<file path="config.mk">
export PLATFORM = asap7
export DESIGN_NAME = fp_mul_scheduler
export DESIGN_NICKNAME = d
export VERILOG_FILES = /design/src/rtl/fp_mul_pkg.sv /design/src/rtl/floating_multiplier.sv /design/src/rtl/fp_mul_scheduler.sv
export SDC_FILE = /design/constraint.sdc
export NUM_CORES = 2
export LEC_CHECK = 0
export ABC_CLOCK_PERIOD_IN_PS = 1210
export BUFFER_PORTS_ARGS = -buffer_cell BUFx2_ASAP7_75t_R
export CAP_MARGIN = 20
export CORE_MARGIN = 0.75
export CORE_UTILIZATION = 55
export CORNER = BC
export DETAILED_ROUTE_END_ITERATION = 16
export PLACE_DENSITY_LB_ADDON = 0.15
export SLEW_MARGIN = 20
export SYNTH_ARGS = -nofsm -noshare
export SYNTH_HDL_FRONTEND = slang
export SYNTH_SLANG_ARGS = --single-unit
</file>
<file path="constraint.sdc">
# times in ps, capacitances in fF
create_clock -name clk -period 1210 [get_ports clk]
set_input_delay 181.5 -clock clk [delete_from_list [all_inputs] [get_ports clk]]
set_output_delay 181.5 -clock clk [all_outputs]
set_load 2 [all_outputs]
</file>
<file path="src/rtl/fp_mul_pkg.sv">
// rtl/fp_mul_pkg.sv - shared types and constants for the FP multiply scheduler
package fp_mul_pkg;

    typedef enum logic [1:0] {
        IDLE = 2'd0,
        CALC = 2'd1,
        HOLD = 2'd2
    } state_e;

    localparam int EXP_BIAS = 127;
    localparam int EXP_W    = 8;
    localparam int MANT_W   = 23;

endpackage

</file>
<file path="src/rtl/floating_multiplier.sv">
// rtl/floating_multiplier.sv - combinational single-precision multiplier
module floating_multiplier
    import fp_mul_pkg::*;
(
    input  logic [31:0] a,
    input  logic [31:0] b,
    output logic [31:0] p
);

    localparam int PW = 2 * MANT_W + 2;

    logic [PW-1:0]     sig_a;
    logic [PW-1:0]     sig_b;
    logic [PW-1:0]     prod;
    logic              norm;
    logic [MANT_W-1:0] mant;
    logic [EXP_W-1:0]  exp_r;

    // No special-case handling: zero/denormal/Inf/NaN go through the same path.
    always_comb begin
        sig_a = {{(MANT_W + 1){1'b0}}, 1'b1, a[MANT_W-1:0]};
        sig_b = {{(MANT_W + 1){1'b0}}, 1'b1, b[MANT_W-1:0]};
        prod  = sig_a * sig_b;
        norm  = prod[PW-1];
        if (norm) begin
            mant = prod[PW-2:MANT_W+1] + {{(MANT_W - 1){1'b0}}, prod[MANT_W]};
        end else begin
            mant = prod[PW-3:MANT_W] + {{(MANT_W - 1){1'b0}}, prod[MANT_W-1]};
        end
        exp_r = a[MANT_W+EXP_W-1:MANT_W] + b[MANT_W+EXP_W-1:MANT_W]
              - EXP_W'(EXP_BIAS) + {{(EXP_W - 1){1'b0}}, norm};
        p     = {a[31] ^ b[31], exp_r, mant};
    end

endmodule

</file>
<file path="src/rtl/fp_mul_scheduler.sv">
// rtl/fp_mul_scheduler.sv - round-robin sharing of one FP multiplier by two requesters
module fp_mul_scheduler
    import fp_mul_pkg::*;
(
    input  logic        clk,
    input  logic        rst,
    input  logic        req0_valid,
    input  logic [31:0] req0_a,
    input  logic [31:0] req0_b,
    output logic        req0_ready,
    input  logic        req1_valid,
    input  logic [31:0] req1_a,
    input  logic [31:0] req1_b,
    output logic        req1_ready,
    output logic        res_valid,
    input  logic        res_ready,
    output logic [31:0] res_data,
    output logic        res_id,
    output logic        busy
);

    state_e      state_q, state_d;
    logic        ptr_q, ptr_d;
    logic [31:0] a_q, a_d;
    logic [31:0] b_q, b_d;
    logic        id_q, id_d;
    logic [31:0] res_data_q, res_data_d;
    logic        res_id_q, res_id_d;
    logic        res_valid_q, res_valid_d;

    logic        any_valid;
    logic        grant;
    logic [31:0] mul_p;

    floating_multiplier u_mul (
        .a (a_q),
        .b (b_q),
        .p (mul_p)
    );

    // Pointer only breaks ties; a lone requester is always granted.
    always_comb begin
        any_valid = req0_valid | req1_valid;
        if (req0_valid && req1_valid) begin
            grant = ptr_q;
        end else begin
            grant = ~req0_valid;
        end
    end

    always_comb begin
        state_d     = state_q;
        ptr_d       = ptr_q;
        a_d         = a_q;
        b_d         = b_q;
        id_d        = id_q;
        res_data_d  = res_data_q;
        res_id_d    = res_id_q;
        res_valid_d = res_valid_q;
        req0_ready  = 1'b0;
        req1_ready  = 1'b0;

        unique case (state_q)
            IDLE: begin
                if (any_valid && !rst) begin
                    req0_ready = ~grant;
                    req1_ready = grant;
                    a_d        = grant ? req1_a : req0_a;
                    b_d        = grant ? req1_b : req0_b;
                    id_d       = grant;
                    ptr_d      = ~grant;
                    state_d    = CALC;
                end
            end
            CALC: begin
                res_data_d  = mul_p;
                res_id_d    = id_q;
                res_valid_d = 1'b1;
                state_d     = HOLD;
            end
            HOLD: begin
                if (res_ready) begin
                    res_valid_d = 1'b0;
                    state_d     = IDLE;
                end
            end
            default: state_d = IDLE;
        endcase
    end

    always_ff @(posedge clk) begin
        if (rst) begin
            state_q     <= IDLE;
            ptr_q       <= 1'b0;
            a_q         <= '0;
            b_q         <= '0;
            id_q        <= 1'b0;
            res_data_q  <= '0;
            res_id_q    <= 1'b0;
            res_valid_q <= 1'b0;
        end else begin
            state_q     <= state_d;
            ptr_q       <= ptr_d;
            a_q         <= a_d;
            b_q         <= b_d;
            id_q        <= id_d;
            res_data_q  <= res_data_d;
            res_id_q    <= res_id_d;
            res_valid_q <= res_valid_d;
        end
    end

    assign res_valid = res_valid_q;
    assign res_data  = res_data_q;
    assign res_id    = res_id_q;
    assign busy      = (state_q != IDLE);

endmodule

</file>
Yosys cells after proc, flatten, opt, wreduce, memory -nomap -nowiden

Index checks and enable logic that the tools add are counted.

Register bits: 102
Bits in latches: 0
Bits in writable memories: 0
Bits in read-only memories: 0
Input bits: 133
Output and inout port bits: 37
Word-level logic and storage cells: 44
Memories kept: 0

Add/sub/neg operators: 5
$mul: 1
Divide/modulo/power cells: 0
Magnitude comparators: 0
Equality and inequality tests: 4
Shift-type cells: 0
Mux-type cells: 13
Bitwise logic cells: 4
Reduce and logical (&&, ||, !) cells: 9

Operator list:

| kind                                                               | number |
|---|---|
| 32-bit 2-to-1 mux                                                  | 2 |
| 24-bit by 24-bit multiplier with 48-bit output                     | 1 |
| 23-bit by 1-bit adder with 23-bit output                           | 2 |
| 23-bit 2-to-1 mux                                                  | 1 |
| 8-bit by 1-bit adder with 8-bit output                             | 1 |
| 8-bit adder                                                        | 1 |
| 8-bit by 7-bit subtractor with 8-bit output, second input constant | 1 |
| 1-bit 2-to-1 mux                                                   | 6 |
| 2-bit case mux with 3 select lines                                 | 1 |
| 2-bit AND reduction                                                | 3 |
| 2-bit 2-to-1 mux                                                   | 2 |
| 2-bit inequality test, second input constant                       | 2 |
| 2-bit nonzero test                                                 | 2 |
| 2-bit by 1-bit == test with 1-bit output, second input constant    | 1 |
| 2-bit == test, second input constant                               | 1 |
| 1-bit logical AND                                                  | 2 |
| 2-bit zero test                                                    | 1 |
| 1-bit inverter                                                     | 2 |
| 1-bit case mux with 2 select lines                                 | 1 |
| 1-bit zero test                                                    | 1 |
| 1-bit OR                                                           | 1 |
| 1-bit bitwise XOR                                                  | 1 |

Longest topological paths before layout

Depth after elaboration: 5
Mapped depth: 41
Gate-level depth less buffers: 37

By module

From an unflattened synthesis, not the netlist that was laid out.

Cells, all modules: 3442
Area, all modules: 367.095 um^2

Modules (own cells, without submodules):

| module              | instances | cells an instance | area an instance (um^2) |
|---|---|---|---|
| floating_multiplier | 1         | 2846              | 295.741 |
| fp_mul_scheduler    | 1         | 596               | 71.355 |

Least setup slack after synthesis

OpenSTA, ideal clock, no wires.

Path type: register to register
Start point: register a_q[22]
End point: register res_data_q[30], in the netlist res_data[30]
Library setup time: 15.2 ps
Arrival time: 957.4 ps
Data required time: 1194.8 ps
Setup slack: 237.4 ps
Stages on the path, launching flop included: 38
Buffers on the path: 5
Period minus slack after synthesis: 972.6 ps
Cells stage by stage: DFFHQNx1 BUFx2 BUFx2 BUFx2 BUFx2 NOR2x1 FAx1 FAx1 INVx1 FAx1 FAx1 INVx1 FAx1 INVx1 FAx1 INVx1 FAx1 XOR2x2 [2 not listed] NAND2x1 AO211x2 AO31x2 AO221x1 AO21x1 AND2x2 BUFx2 NAND2x1 FAx1 FAx1 OA21x2 AO21x1 AOI22x1 OA21x2 OA21x2 OA22x2 XNOR2x2 OA211x2

Word-level cells in the longest chain between the ends: 2

RTL lines:

| item                                           | line                      | RTL |
|---|---|---|
| from (decl)                                    | fp_mul_scheduler.sv:24    | `logic [31:0] a_q, a_d;` |
| from (signal assigned)                         | fp_mul_scheduler.sv:95    | `a_q <= '0;` |
| from (signal assigned)                         | fp_mul_scheduler.sv:104   | `a_q <= a_d;` |
| 24-bit by 24-bit multiplier with 48-bit output | floating_multiplier.sv:23 | `prod = sig_a * sig_b;` |
| 8-bit by 1-bit adder with 8-bit output         | floating_multiplier.sv:31 | `- EXP_W'(EXP_BIAS) + {{(EXP_W - 1){1'b0}}, norm};` |
| to (signal assigned)                           | fp_mul_scheduler.sv:107   | `res_data_q <= res_data_d;` |
| to (decl)                                      | fp_mul_scheduler.sv:27    | `logic [31:0] res_data_q, res_data_d;` |

Every way passes these cells.
A chain may end at the register's enable or synchronous reset.

Worst setup path after layout

Start point: register b_q[1]
End point: register res_data_q[30], in the netlist res_data[30]

Word-level cells in the longest chain between the ends: 2

RTL lines:

| item                                           | line                      | RTL |
|---|---|---|
| from (decl)                                    | fp_mul_scheduler.sv:25    | `logic [31:0] b_q, b_d;` |
| from (signal assigned)                         | fp_mul_scheduler.sv:96    | `b_q <= '0;` |
| from (signal assigned)                         | fp_mul_scheduler.sv:105   | `b_q <= b_d;` |
| 24-bit by 24-bit multiplier with 48-bit output | floating_multiplier.sv:23 |  |
| 8-bit by 1-bit adder with 8-bit output         | floating_multiplier.sv:31 |  |

Every way passes these cells.

==> out/metrics.csv <==
stage;metric;value;unit
status;result of the run;complete, no violations;
min_path;cell depth of the worst min-delay path;1;
die;number of cell rows;94;
setup_path;worst path arrival time;1098;ps
setup_path;Worst path most repeated cell;FAx1_ASAP7_75t_R;
run;max-cap check violation count;0;
power;Power Dens Cells;9190;mW/mm^2
detailed_routing;Routed WL per cell;2.26;um
synth;xor/xnor share of the synthesized area;0.101;
power;internal power component;1.61;mW
placement;HPWL after DPL;7050;um
synth;sequential-to-total area share from yosys stat;0.0827;
setup_path;cells on worst reg2reg path;33;
global_route;number of global-route vias before repair;24802;
detailed_routing;First-pass DRT Iterations;5;
finish;antenna cell count;0;
timing;accumulated negative setup slack;0;ps
die;die area;733;um^2
synth;Post-Synthesis Mean Instance Area;0.107;um^2
synth;top cells by area, synth;FAx1_ASAP7_75t_R 27%, NOR2x1_ASAP7_75t_R 12%, INVx1_ASAP7_75t_R 10%;
clocking;Root Buffer;BUFx8_ASAP7_75t_R;
setup_path;largest incremental delay on the critical path;90;ps
setup_path;nature of the critical path startpoint;flip-flop;
timing;crit share post-route;0.874;
clocking;# Post-CTS Setup Buffers;0;
finish;share of final-layout standard cells stronger than drive strength 1;0.300;
synth;simple-gate share of the synthesized area;0.268;
min_path;Min-Delay Path Class;flip-flop to flip-flop;
clocking;depth of the CTS H-tree;3;
clocking;worst skew pair latency;48;ps
detailed_routing;final routed DRC violation total;0;
synth;Yosys Warn Count;1;
synth;share of the synthesized area in the top cell type;0.266;
clocking;post-cts hold buffer count;0;
power;clock share of power;0.032;
finish;final cell utilization of the core;0.575;
detailed_routing;M2 Routed Length;2890;um
synth;dominant combinational cell family by area after synthesis;adder cells;
power;proportion of power drawn by combinational gates;0.904;
timing;RSZ-0062 raised after global routing;no;
clocking;clock transition time at the flip-flop clock pins of the worst setup and hold paths;18;ps
timing;worst slew pin tran;219;ps
detailed_routing;number of antenna-violating nets in the routed design;0;
synth;number of storage elements in the synthesis netlist;102;
clocking;number of resized instances in the post-cts repair step;0;
detailed_routing;final wirelength;8220;um
timing;final worst path period need;1058;ps
synth;share of async-settable or async-resettable flops after synthesis;0;
global_route;total global routing overflow;0;
global_route;wire length of the first global-routing pass;13100;um
finish;post-layout net count;3995;
power;worst vdd rail ir drop;5.64;mV
die;Core Area;648;um^2
die;horizontal die dimension;27.1;um
synth;nets in the synthesized netlist;3957;
detailed_routing;routed wl M3;4130;um
timing;max-slew headroom at the worst pin;0.316;
clocking;CTS sink cnt;102;
setup_path;maximum fanout count along the critical path;16;
global_route;maximum number of pins on one net before global-route repair;75;
synth;number of cells produced by synthesis;3356;
synth;area fraction in compound gates after synthesis;0.115;
timing;final setup fails;0;
clocking;TritonCTS Buffers;9;
power;net switching share of the total power;0.530;
setup_path;Setup crit end kind;flip-flop;
die;initial cell density of the core;0.555;
detailed_routing;via count;25813;
synth;Primary FF master, synth;DFFHQNx1_ASAP7_75t_R;
setup_path;cell with the largest stage delay on the worst path;FAx1_ASAP7_75t_R;
power;sum of internal, switching and leakage power;3.43;mW
timing;Slew Limit Fails;0;
detailed_routing;Vias/cell;7.10;
placement;count of buffers from port buffering;169;
synth;number of library cell types mapped by synthesis;42;
power;share of power burned in registers;0.065;
detailed_routing;M4 wirelength from detailed routing;1050;um
detailed_routing;DR iter-0 viols;671;
power;cell leakage power;267;nW
synth;Adder-Cell Fraction of Synth Area;0.289;
timing;Post-Route Skew;4.32;ps
synth;Post-Synthesis Cell Area;360;um^2
power;switching power summed over all nets;1.81;mW
setup_path;stages on the worst setup path;33;
clocking;clock tree from TritonCTS;built;
setup_path;kind of critical path;flip-flop to flip-flop;
placement;final RePlAce weighted congestion;0.619;
clocking;buffer levels on the longest clock path;2;
synth;post-synth top area cell;FAx1_ASAP7_75t_R;
die;vertical die dimension;27.1;um
setup_path;Crit path required time;1250;ps
timing;maximum clock rate;946;MHz
die;ports placed on the boundary;170;
setup_path;Worst path top cell family by delay;adder cells;
setup_path;number of buffer and inverter stages on the critical path;5;
finish;synth-to-layout area growth;3.61;%
timing;final hold vios;0;
global_route;all-layer global routing usage;0.139;
-- kinds of logic (layout without fill, tap and decap cells) --
kind of cell / after synthesis / in the layout
AO/OA/AOI/OAI: 365 / 365
AND/OR/NAND/NOR: 1083 / 1083
adder cells (fa/ha/maj): 531 / 531
XOR/XNOR: 227 / 227
flip-flops: 102 / 102
buffers and inverters: 1048 / 1091
-- state kept, by name, indices dropped and copies added (netlist names) --
register	flops
res_data	32
id_q	1
b_q	32
state_q	2
res_id	1
res_valid	1
a_q	32
ptr_q	1
-- through the flow --
stage | area [um^2] | hold WS, ps | setup slack (ps) | instances
after global routing | 373 | 42.1 | 105 | 3635
after CTS | 373 | 41.0 | 150 | 3635
final | 373 | 40.4 | 152 | 3635
after detailed placement | 369 | 40.4 | 148 | 3619
after floorplan | 360 | 39.0 | 237 | 3356
after global placement | 369 | 40.3 | 160 | 3619
-- final cells by class --
cell class / instances / area (um^2)
multi-input combinational: 2206 / 278
fill: 3654 / 276
inverter: 846 / 37.0
sequential: 102 / 29.7
timing repair buffer: 229 / 17.9
tap: 236 / 6.88
clock buffer: 10 / 2.01
clock inverter: 6 / 1.33
-- metal layers --
| layer | track usage | part of all wire | up-vias |
|---|---|---|---|
| M7 | 0 | 0.00024 | - |
| M6 | 0 | 0.00061 | 2 |
| M5 | 0.0157 | 0.018 | 4 |
| M4 | 0.0364 | 0.13 | 190 |
| M3 | 0.285 | 0.50 | 1831 |
| M2 | 0.339 | 0.35 | 14750 |
| M1 | - | - | 9036 |
-- cells in the final DEF, fill, tap and decap left out, types with 3 or more instances in the layout --
cell / instances
BUFx3_ASAP7_75t_R: 54
AOI21x1_ASAP7_75t_R: 29
AND3x1_ASAP7_75t_R: 51
MAJx2_ASAP7_75t_R: 63
BUFx6f_ASAP7_75t_R: 6
OA21x2_ASAP7_75t_R: 48
AO221x1_ASAP7_75t_R: 8
OR3x1_ASAP7_75t_R: 82
OR4x1_ASAP7_75t_R: 14
OA31x2_ASAP7_75t_R: 5
INVx1_ASAP7_75t_R: 846
NOR3x1_ASAP7_75t_R: 3
OA211x2_ASAP7_75t_R: 108
OA22x2_ASAP7_75t_R: 5
AOI22x1_ASAP7_75t_R: 6
BUFx2_ASAP7_75t_R: 169
NAND2x1_ASAP7_75t_R: 92
AOI211x1_ASAP7_75t_R: 13
BUFx8_ASAP7_75t_R: 9
NOR2x1_ASAP7_75t_R: 489
XOR2x2_ASAP7_75t_R: 98
OR2x2_ASAP7_75t_R: 150
FAx1_ASAP7_75t_R: 468
AND2x2_ASAP7_75t_R: 160
AND4x1_ASAP7_75t_R: 24
AO32x1_ASAP7_75t_R: 3
OR5x1_ASAP7_75t_R: 5
AND5x1_ASAP7_75t_R: 8
AND4x2_ASAP7_75t_R: 3
XNOR2x2_ASAP7_75t_R: 128
AO211x2_ASAP7_75t_R: 3
DFFHQNx1_ASAP7_75t_R: 102
AO21x1_ASAP7_75t_R: 107
OAI21x1_ASAP7_75t_R: 23
-- cells in the mapped netlist, types with 6 or more instances --
cell type	n
AND3x1_ASAP7_75t_R	51
AOI22x1_ASAP7_75t_R	6
OR2x2_ASAP7_75t_R	150
AO21x1_ASAP7_75t_R	107
DFFHQNx1_ASAP7_75t_R	102
AOI21x1_ASAP7_75t_R	29
XNOR2x2_ASAP7_75t_R	128
OA211x2_ASAP7_75t_R	108
AND2x2_ASAP7_75t_R	160
OAI21x1_ASAP7_75t_R	23
NAND2x1_ASAP7_75t_R	92
OR4x1_ASAP7_75t_R	14
FAx1_ASAP7_75t_R	468
MAJx2_ASAP7_75t_R	63
XOR2x2_ASAP7_75t_R	98
NOR2x1_ASAP7_75t_R	489
AO221x1_ASAP7_75t_R	8
INVx1_ASAP7_75t_R	846
OR3x1_ASAP7_75t_R	82
OA21x2_ASAP7_75t_R	48
BUFx2_ASAP7_75t_R	194
AND4x1_ASAP7_75t_R	24
AOI211x1_ASAP7_75t_R	13
AND5x1_ASAP7_75t_R	8
-- power by group through the flow --
stage                     clock network (mW)  registers, mW  logic (mW)
after detailed placement                   0          0.225        3.09
after CTS                              0.110          0.221        3.09
after floorplan                            0          0.177        2.84
after global placement                     0          0.225        3.06
after global routing                   0.114          0.223        3.23
final                                  0.109          0.221        3.10
-- final timing paths --
check	slack, ps	start	end
worst max-delay path	152	b_q[1]	res_data[30]
worst min-delay path	40	res_data[8]	res_data[8]
worst max register to register	152	b_q[1]	res_data[30]
worst min register to register	40	res_data[8]	res_data[8]
No activity file was read; power rests on OpenSTA's default activity.
